`config.mk`:
```
export PLATFORM = asap7
export DESIGN_NAME = fwd_hazard_unit
export DESIGN_NICKNAME = d
export VERILOG_FILES = /design/src/rtl/arm_pkg.sv /design/src/rtl/fwd_sel_calc.sv /design/src/rtl/fwd_hazard_unit.sv
export SDC_FILE = /design/constraint.sdc
export NUM_CORES = 1
export LEC_CHECK = 0
export ABC_AREA = 1
export BUFFER_PORTS_ARGS = -buffer_cell BUFx2_ASAP7_75t_R
export CAP_MARGIN = 20
export CORE_ASPECT_RATIO = 1.1
export CORE_MARGIN = 3
export CORE_UTILIZATION = 50
export CORNER = TC
export CTS_BUF_LIST = BUFx2_ASAP7_75t_R
export CTS_CLUSTER_SIZE = 20
export DETAILED_ROUTE_END_ITERATION = 10
export GPL_TIMING_DRIVEN = 0
export HOLD_SLACK_MARGIN = 15.0
export MAX_ROUTING_LAYER = M5
export PLACE_DENSITY = 0.77
export SYNTH_ARGS = -nofsm -noshare
export SYNTH_HDL_FRONTEND = slang
export SYNTH_SLANG_ARGS = --single-unit
```
`constraint.sdc`:
```
# times in ps, capacitances in fF
create_clock -name clk -period 572 [get_ports clk]
set_clock_uncertainty 15 [all_clocks]
set_input_delay 85.8 -clock clk [delete_from_list [all_inputs] [get_ports clk]]
set_output_delay 85.8 -clock clk [all_outputs]
set_load 5 [all_outputs]
```
`src/rtl/arm_pkg.sv`:
```
// Shared types and constants for the operand-forwarding / hazard-detection slice.
// Holds the select encoding, the shadow-stage record layouts and the bubble constants.
package arm_pkg;

    localparam int REG_IDX_W = 4;

    // Operand source for the EXE stage; 2'b11 is reserved and never produced.
    typedef enum logic [1:0] {
        SEL_RF  = 2'b00,
        SEL_ALU = 2'b01,
        SEL_WB  = 2'b10
    } sel_src_e;

    typedef struct packed {
        logic [REG_IDX_W-1:0] dest;
        logic                 wb;
        logic                 mr;
    } ex_stage_t;

    typedef struct packed {
        logic [REG_IDX_W-1:0] dest;
        logic                 wb;
    } mem_stage_t;

    localparam ex_stage_t BUBBLE = '{
        dest: {REG_IDX_W{1'b0}},
        wb:   1'b0,
        mr:   1'b0
    };

    localparam mem_stage_t MEM_BUBBLE = '{
        dest: {REG_IDX_W{1'b0}},
        wb:   1'b0
    };

    function automatic logic reg_hit(
        input logic                 wb,
        input logic [REG_IDX_W-1:0] dest,
        input logic [REG_IDX_W-1:0] src
    );
        reg_hit = wb & (dest == src);
    endfunction

endpackage : arm_pkg

```
`src/rtl/fwd_sel_calc.sv`:
```
// Per-source match logic: decides the stall contribution and the forwarding
// select for one decode-stage operand against the EXE and MEM shadow stages.
module fwd_sel_calc
    import arm_pkg::*;
(
    input  logic                 i_forward_en,
    input  logic                 i_live,
    input  logic [REG_IDX_W-1:0] i_src,
    input  ex_stage_t            i_ex,
    input  mem_stage_t           i_mem,
    output logic                 o_hazard,
    output sel_src_e             o_sel
);

    logic w_ex_match;
    logic w_mem_match;

    assign w_ex_match  = i_live & reg_hit(i_ex.wb,  i_ex.dest,  i_src);
    assign w_mem_match = i_live & reg_hit(i_mem.wb, i_mem.dest, i_src);

    // Stall request: only load-use when forwarding, any pending write otherwise.
    always_comb begin
        o_hazard = 1'b0;
        if (i_forward_en) begin
            o_hazard = w_ex_match & i_ex.mr;
        end else begin
            o_hazard = w_ex_match | w_mem_match;
        end
    end

    // Operand select; the younger producer in EXE wins over the one in MEM.
    always_comb begin
        o_sel = SEL_RF;
        if (!i_forward_en) begin
            o_sel = SEL_RF;
        end else if (w_ex_match) begin
            o_sel = SEL_ALU;
        end else if (w_mem_match) begin
            o_sel = SEL_WB;
        end else begin
            o_sel = SEL_RF;
        end
    end

endmodule : fwd_sel_calc

```
`src/rtl/fwd_hazard_unit.sv`:
```
// Forwarding and hazard unit: tracks the EXE/MEM destinations in shadow registers,
// raises a combinational stall and registers the EXE-stage operand selects.
module fwd_hazard_unit
    import arm_pkg::*;
(
    input  logic                 clk,
    input  logic                 rst,
    input  logic                 forward_en,
    input  logic                 ID_valid,
    input  logic [REG_IDX_W-1:0] src1,
    input  logic [REG_IDX_W-1:0] src2,
    input  logic                 src1_used,
    input  logic                 two_src,
    input  logic [REG_IDX_W-1:0] ID_Dest,
    input  logic                 ID_WB_EN,
    input  logic                 ID_MEM_R_EN,
    input  logic                 flush,
    output logic [1:0]           Sel_src1,
    output logic [1:0]           Sel_src2,
    output logic                 hazard
);

    ex_stage_t  r_ex;
    mem_stage_t r_mem;
    sel_src_e   r_sel1;
    sel_src_e   r_sel2;

    ex_stage_t  w_ex_next;
    logic       w_live1;
    logic       w_live2;
    logic       w_haz1;
    logic       w_haz2;
    logic       w_hazard;
    logic       w_squash;
    sel_src_e   w_sel1;
    sel_src_e   w_sel2;

    assign w_live1 = ID_valid & src1_used;
    assign w_live2 = ID_valid & two_src;

    fwd_sel_calc u_calc_src1 (
        .i_forward_en (forward_en),
        .i_live       (w_live1),
        .i_src        (src1),
        .i_ex         (r_ex),
        .i_mem        (r_mem),
        .o_hazard     (w_haz1),
        .o_sel        (w_sel1)
    );

    fwd_sel_calc u_calc_src2 (
        .i_forward_en (forward_en),
        .i_live       (w_live2),
        .i_src        (src2),
        .i_ex         (r_ex),
        .i_mem        (r_mem),
        .o_hazard     (w_haz2),
        .o_sel        (w_sel2)
    );

    // Record entering EXE; an invalid decode slot must not look like a writer.
    always_comb begin
        w_ex_next.dest = ID_Dest;
        w_ex_next.wb   = ID_WB_EN & ID_valid;
        w_ex_next.mr   = ID_MEM_R_EN & ID_valid;
    end

    // A flushed decode instruction never stalls the front end.
    always_comb begin
        w_hazard = 1'b0;
        if (flush) begin
            w_hazard = 1'b0;
        end else begin
            w_hazard = w_haz1 | w_haz2;
        end
    end

    assign w_squash = flush | w_hazard;
    assign hazard   = w_hazard;

    // Shadow pipeline and select registers; reset beats flush, flush/stall insert a bubble.
    always_ff @(posedge clk) begin
        if (rst) begin
            r_ex   <= BUBBLE;
            r_mem  <= MEM_BUBBLE;
            r_sel1 <= SEL_RF;
            r_sel2 <= SEL_RF;
        end else if (w_squash) begin
            r_ex   <= BUBBLE;
            r_mem  <= '{dest: r_ex.dest, wb: r_ex.wb};
            r_sel1 <= SEL_RF;
            r_sel2 <= SEL_RF;
        end else begin
            r_ex   <= w_ex_next;
            r_mem  <= '{dest: r_ex.dest, wb: r_ex.wb};
            r_sel1 <= w_sel1;
            r_sel2 <= w_sel2;
        end
    end

    assign Sel_src1 = r_sel1;
    assign Sel_src2 = r_sel2;

endmodule : fwd_hazard_unit

```
==> results of run 1 <==
-- layout make-up --
cell class | count | area [sq um] | area share (%)
Multi-Input combinational cell | 61 | 7.67 | 48.0
Sequential cell | 15 | 4.37 | 27.4
Timing Repair Buffer | 25 | 1.82 | 11.4
Tap cell | 36 | 1.05 | 6.58
Inverter | 14 | 0.612 | 3.84
Clock buffer | 4 | 0.292 | 1.83
Buffer | 2 | 0.146 | 0.913
-- through the flow --
stage	cell area, sq um	hold WS [ps]
2_1_floorplan	12.8	43.8
3_3_place_gp	15.7	47.2
3_5_place_dp	15.7	49.3
4_1_cts	16.0	40.7
5_1_grt	16.0	39.5
6_report	16.0	41.9
-- cells in the final DEF, fill, tap and decap left out --
cell type  netlist  routed
NAND2x1         11      11
OAI21x1          2       2
INVx1           14      14
DFFHQNx1        15      15
BUFx2            2      31
AND3x1           2       2
OR2x2            1       1
OA21x2           1       1
XOR2x2          13      13
NOR2x1          13      13
NOR3x1          10      10
NAND3x2          1       1
AOI21x1          3       3
NAND3x1          4       4
-- cells by family (layout without fill, tap and decap cells) --
| kind of cell | count (synthesis) | in the layout | synth area share [%] |
|---|---|---|---|
| simple gates | 42 | 42 | 38.3 |
| xor+xnor | 13 | 13 | 16.3 |
| compound gates | 6 | 6 | 5.35 |
| buf+inv | 16 | 45 | 5.92 |
| flops | 15 | 15 | 34.2 |
-- state kept, by name (all words and copies together), names as in the netlist --
signal,count
Sel_src1,2
Sel_src2,2
r_ex,6
r_mem,5
-- final timing paths --
check,start,to,slack (ps),depth (start not counted)
worst max register to register,r_ex[2],Sel_src1[1],318,6
worst max-delay path,r_ex[2],hazard,214,6
worst min-delay path,rst,r_ex[0],42,2
worst min register to register,r_ex[3],r_mem[2],49,1
-- report_power, final --
part           internal, mW  switching [mW]  total, mW
logic               0.00618         0.00581     0.0120
clock network       0.00711         0.00947     0.0166
registers            0.0316        0.000802     0.0324
-- per-layer routing --
| layer | wire length, microns | track usage, % |
|---|---|---|
| M2 | 67 | 3.75 |
| M4 | 35 | 2.25 |
| M5 | 32 | 2.07 |
| M6 | 0 | - |
| M7 | 0 | - |
| M3 | 104 | 4.58 |
==> results.yml, run 1 <==
drt:
  ant_nets: 0
  drt-vias-per-instance: 4.92
  dr.pass1.iters: 2
  vias: 773
  drc: 0
  dr.first_iter.drc_count: 29
  avgRoutedWirePerCell_microns: 1.52
  wl_microns: 239
finish:
  antenna_cells: 0
  nFillCells: 135
  fin_cells: 157
  area_delta_synth_final_pct: 24.7
  drive_gt1_share_pct: 38.8
  fin_nets: 143
  fin_util_pct: 69.1
setup_path:
  path_class: "register to primary output"
  cp_top_family: "flip-flops"
  cp.arrival_ps: 257
  cpPeakStageDelay_ps: 71
  cp-start-kind: "register"
  crit_chain: "XOR2x2 > NAND3x1 > NOR2x1 > OAI21x1 > AOI21x1 > BUFx2"
  crit_buf_inv: 1
  slowest_stage: "DFFHQNx1"
  endpoint_kind: "primary output"
  worstPathMaxFanout: 4
  cp.required_ps: 471
cts:
  root_buffer: "BUFx2"
  cts_setup_buffers: 0
  clk_latency_ps: 43
  clock_sinks: 15
  clockBufferDepth: 2
  cts_max_level: 1
  cts_buffers: 3
  cts.clk_slew.worst_paths_ps: 26
  cts_hold_buf: 0
  post_cts_resize_count: 0
  tritoncts: "built"
placed_design:
  place_ws_ps: 217
  gp_congestion: 0.481
  hpwl_microns: 215
  dp_cells: 153
  port_buffers: 25
timing:
  period_minus_slack_ps: 358
  grt_setup_unrepaired: "false"
  fmax_mhz: 2800
  slew_viol_final: 0
  hold_viol: 0
  slew_headroom_pct: 74.7
  period_share_pct: 62.5
  setup-tns-final_ps: 0
  final-setup-viol-count: 0
  tightest_slew_ps: 80.8
  layout_setup_ws_ps: 214
synthesis:
  synth-seq-cells: 15
  synth.distinct_cells: 14
  async_flop_share_pct: 0
  synthesis.area_sq_um: 12.8
  synth_top_area_share_pct: 34.2
  ys.flop_type: "DFFHQNx1"
  syn_avg_cell_area_sq_um: 0.139
  synth.most_common_cell: "DFFHQNx1"
  yosys-top-cells-area: "DFFHQNx1 34%, XOR2x2 16%, NOR3x1 13%"
  synth_common_cells: "15 x DFFHQNx1, 14 x INVx1, 13 x NOR2x1, 13 x XOR2x2, 11 x NAND2x1"
  yosys.area.top_type: "DFFHQNx1"
  yosysWarnings: 1
  synthCells: 92
  yosysSeqAreaShare_pct: 34.2
  synthesis.nets: 113
power_and_ir_drop:
  worst_ir_drop_vdd_uv: 1590
  power_density_nw_per_um2: 3820
  finalPower_mw: 0.0610
  p_leak_nw: 11.3
floorplan:
  fp.dieW_microns: 10.8
  ios: 26
  die_h_microns: 11.3
  initial_utilization_pct: 55.4
  rows: 18
  dieArea_sq_um: 122
  core-area_sq_um: 23.1
global_route:
  grt_pass1_wl_microns: 377
  first_global_vias: 829
  grt_max_degree: 11
  grtUsageTotal_pct: 3.29
  overflow: 0
worst_hold_path:
  hold_class: "input pin to register"
flow_run:
  maxCapViolations: 0
run_status:
  outcome: "complete, no violations"
Note: power is estimated with default switching activity, not from simulation.
==> run 2, diff against run 1 <==
--- a/config.mk
+++ b/config.mk
@@ -10,7 +10,7 @@
 export CAP_MARGIN = 20
 export CORE_ASPECT_RATIO = 1.1
 export CORE_MARGIN = 3
-export CORE_UTILIZATION = 50
+export CORE_UTILIZATION = 49
 export CORNER = TC
 export CTS_BUF_LIST = BUFx2_ASAP7_75t_R
 export CTS_CLUSTER_SIZE = 20
@@ -18,7 +18,7 @@
 export GPL_TIMING_DRIVEN = 0
 export HOLD_SLACK_MARGIN = 15.0
 export MAX_ROUTING_LAYER = M5
-export PLACE_DENSITY = 0.77
+export PLACE_DENSITY = 0.78
 export SYNTH_ARGS = -nofsm -noshare
 export SYNTH_HDL_FRONTEND = slang
 export SYNTH_SLANG_ARGS = --single-unit
==> constraint.sdc (replaced) <==
# times in ps, capacitances in fF
create_clock -name clk -period 306 [get_ports clk]
set_clock_uncertainty 15 [all_clocks]
set_input_delay 45.9 -clock clk [delete_from_list [all_inputs] [get_ports clk]]
set_output_delay 45.9 -clock clk [all_outputs]
set_load 5 [all_outputs]
==> results.yml, run 2 (synthesized netlist as in run 1, its figures left out) <==
run_status:
  outcome: "complete, no violations"
timing:
  fmax_mhz: 3330
  layout_setup_ws_ps: 5.26
  slew_viol_final: 0
  period_share_pct: 98.3
  final-setup-viol-count: 0
  grt_setup_unrepaired: "true"
  hold_viol: 0
  period_minus_slack_ps: 301
  slew_headroom_pct: 74.8
  tightest_slew_ps: 80.8
floorplan:
  die_h_microns: 11.4
  rows: 18
  core-area_sq_um: 23.4
  ios: 26
  dieArea_sq_um: 124
  fp.dieW_microns: 10.9
  initial_utilization_pct: 54.8
cts:
  clock_sinks: 15
  root_buffer: "BUFx2"
  clk_latency_ps: 45
  clockBufferDepth: 2
  cts_buffers: 3
  cts_max_level: 1
  tritoncts: "built"
  cts.clk_slew.worst_paths_ps: 28
drt:
  drc: 0
  vias: 795
  route.m4.wl_microns: 36
  wl_microns: 246
  drt-vias-per-instance: 4.68
  avgRoutedWirePerCell_microns: 1.45
  m3WireLength_microns: 101
  ant_nets: 0
  dr.first_iter.drc_count: 23
  dr.pass1.iters: 2
  drt-m2-wl_microns: 75
placed_design:
  hpwl_microns: 218
  gp_congestion: 0.482
  place_ws_ps: 31.0
  port_buffers: 25
setup_path:
  endpoint_kind: "primary output"
  path_class: "register to primary output"
  cp.required_ps: 245
  cp-start-kind: "register"
  worstPathMaxFanout: 4
  cp.arrival_ps: 240
power_and_ir_drop:
  power_density_nw_per_um2: 6840
  worst_ir_drop_vdd_uv: 2900
  p_leak_nw: 13.0
global_route:
  grt_pass1_wl_microns: 383
  overflow: 0
  first_global_vias: 849
  grt_max_degree: 11
  grtUsageTotal_pct: 3.29
finish:
  regMostFlops: "r_ex"
  fin_nets: 156
  antenna_cells: 0
  drive_gt1_share_pct: 44.8
  reg.largest.list: "r_ex (6), r_mem (5)"
  area_delta_synth_final_pct: 32.8
  nFillCells: 117
  largest_reg_flops: 6
  final_cell_mix: "36 x BUFx2, 15 x DFFHQNx1, 14 x INVx1"
  fin_util_pct: 72.8
  final_common_cell: "BUFx2"
flow_run:
  maxCapViolations: 0
worst_hold_path:
  hold_class: "input pin to register"
## run 2: changes by cell type in the layout (fill, tap and decap cells not counted)
cell,delta
BUFx3,+7
BUFx2,+5
INVx2,+1
## run 2: worst paths after layout
| kind | startpoint | to | slack [ps] | cells after the start |
|---|---|---|---|---|
| setup / recovery | r_ex[2] | hazard | 5 | 6 |
| hold / removal | ID_valid | r_ex[1] | 23 | 3 |
| setup reg to reg | r_ex[4] | r_ex[0] | 25 | 8 |
| hold reg to reg | r_ex[3] | r_mem[2] | 48 | 1 |
## run 2: repair_timing
item	in CTS	in global routing
setup buffers	6	0
endpoints found under the setup margin	1	1
pin swaps	2	5
hold endpoints to repair	6	0
cloned	0	0
gates resized for setup	1	0
hold buffers	7	0
## run 2: worst max-delay path, stage by stage (launching register included)
cell	delay, ps
DFFHQNx1	70
XOR2x2	35
NAND3x1	18
NOR2x1	17
OAI21x1	19
AOI21x1	11
BUFx3	25
## run 2: power breakdown
| group | internal (mW) | switching (mW) |
|---|---|---|
| logic | 0.0133 | 0.0114 |
| clock network | 0.0110 | 0.0202 |
| registers | 0.0589 | 0.00140 |
## run 2: final cells by class
type / instances / area, sq um / share of cell area [%]
inverters: 14 / 0.612 / 3.60
flip-flops and latches: 15 / 4.37 / 25.7
clock inverters: 1 / 0.0583 / 0.343
multi-input cells: 61 / 7.67 / 45.1
clock buffers: 3 / 0.219 / 1.29
repair buffers: 38 / 2.87 / 16.9
well taps: 36 / 1.05 / 6.17
plain buffers: 2 / 0.146 / 0.858
## run 2: metrics by stage
step | cell area, sq um | power [mW] | setup TNS [ps] | instances | hold WS, ps
global route | 17.0 | 0.119 | -3.13 | 170 | 21.6
detailed placement | 15.7 | 0.0854 | 0 | 153 | 48.4
finish | 17.0 | 0.116 | 0 | 170 | 22.8
global placement | 15.7 | 0.0852 | 0 | 153 | 47.7
CTS | 17.0 | 0.116 | 0 | 170 | 22.5
floorplan | 12.8 | 0.0780 | 0 | 92 | 30.6
## run 2: metal layers
layer / global-route usage (%) / up-vias / share of wire, %
M4: 2.40 / 17 / 15
M6: - / 0 / 0
M5: 2.20 / 0 / 13
M3: 4.45 / 32 / 41
M1: - / 365 / -
M7: - / - / 0
M2: 3.68 / 381 / 30
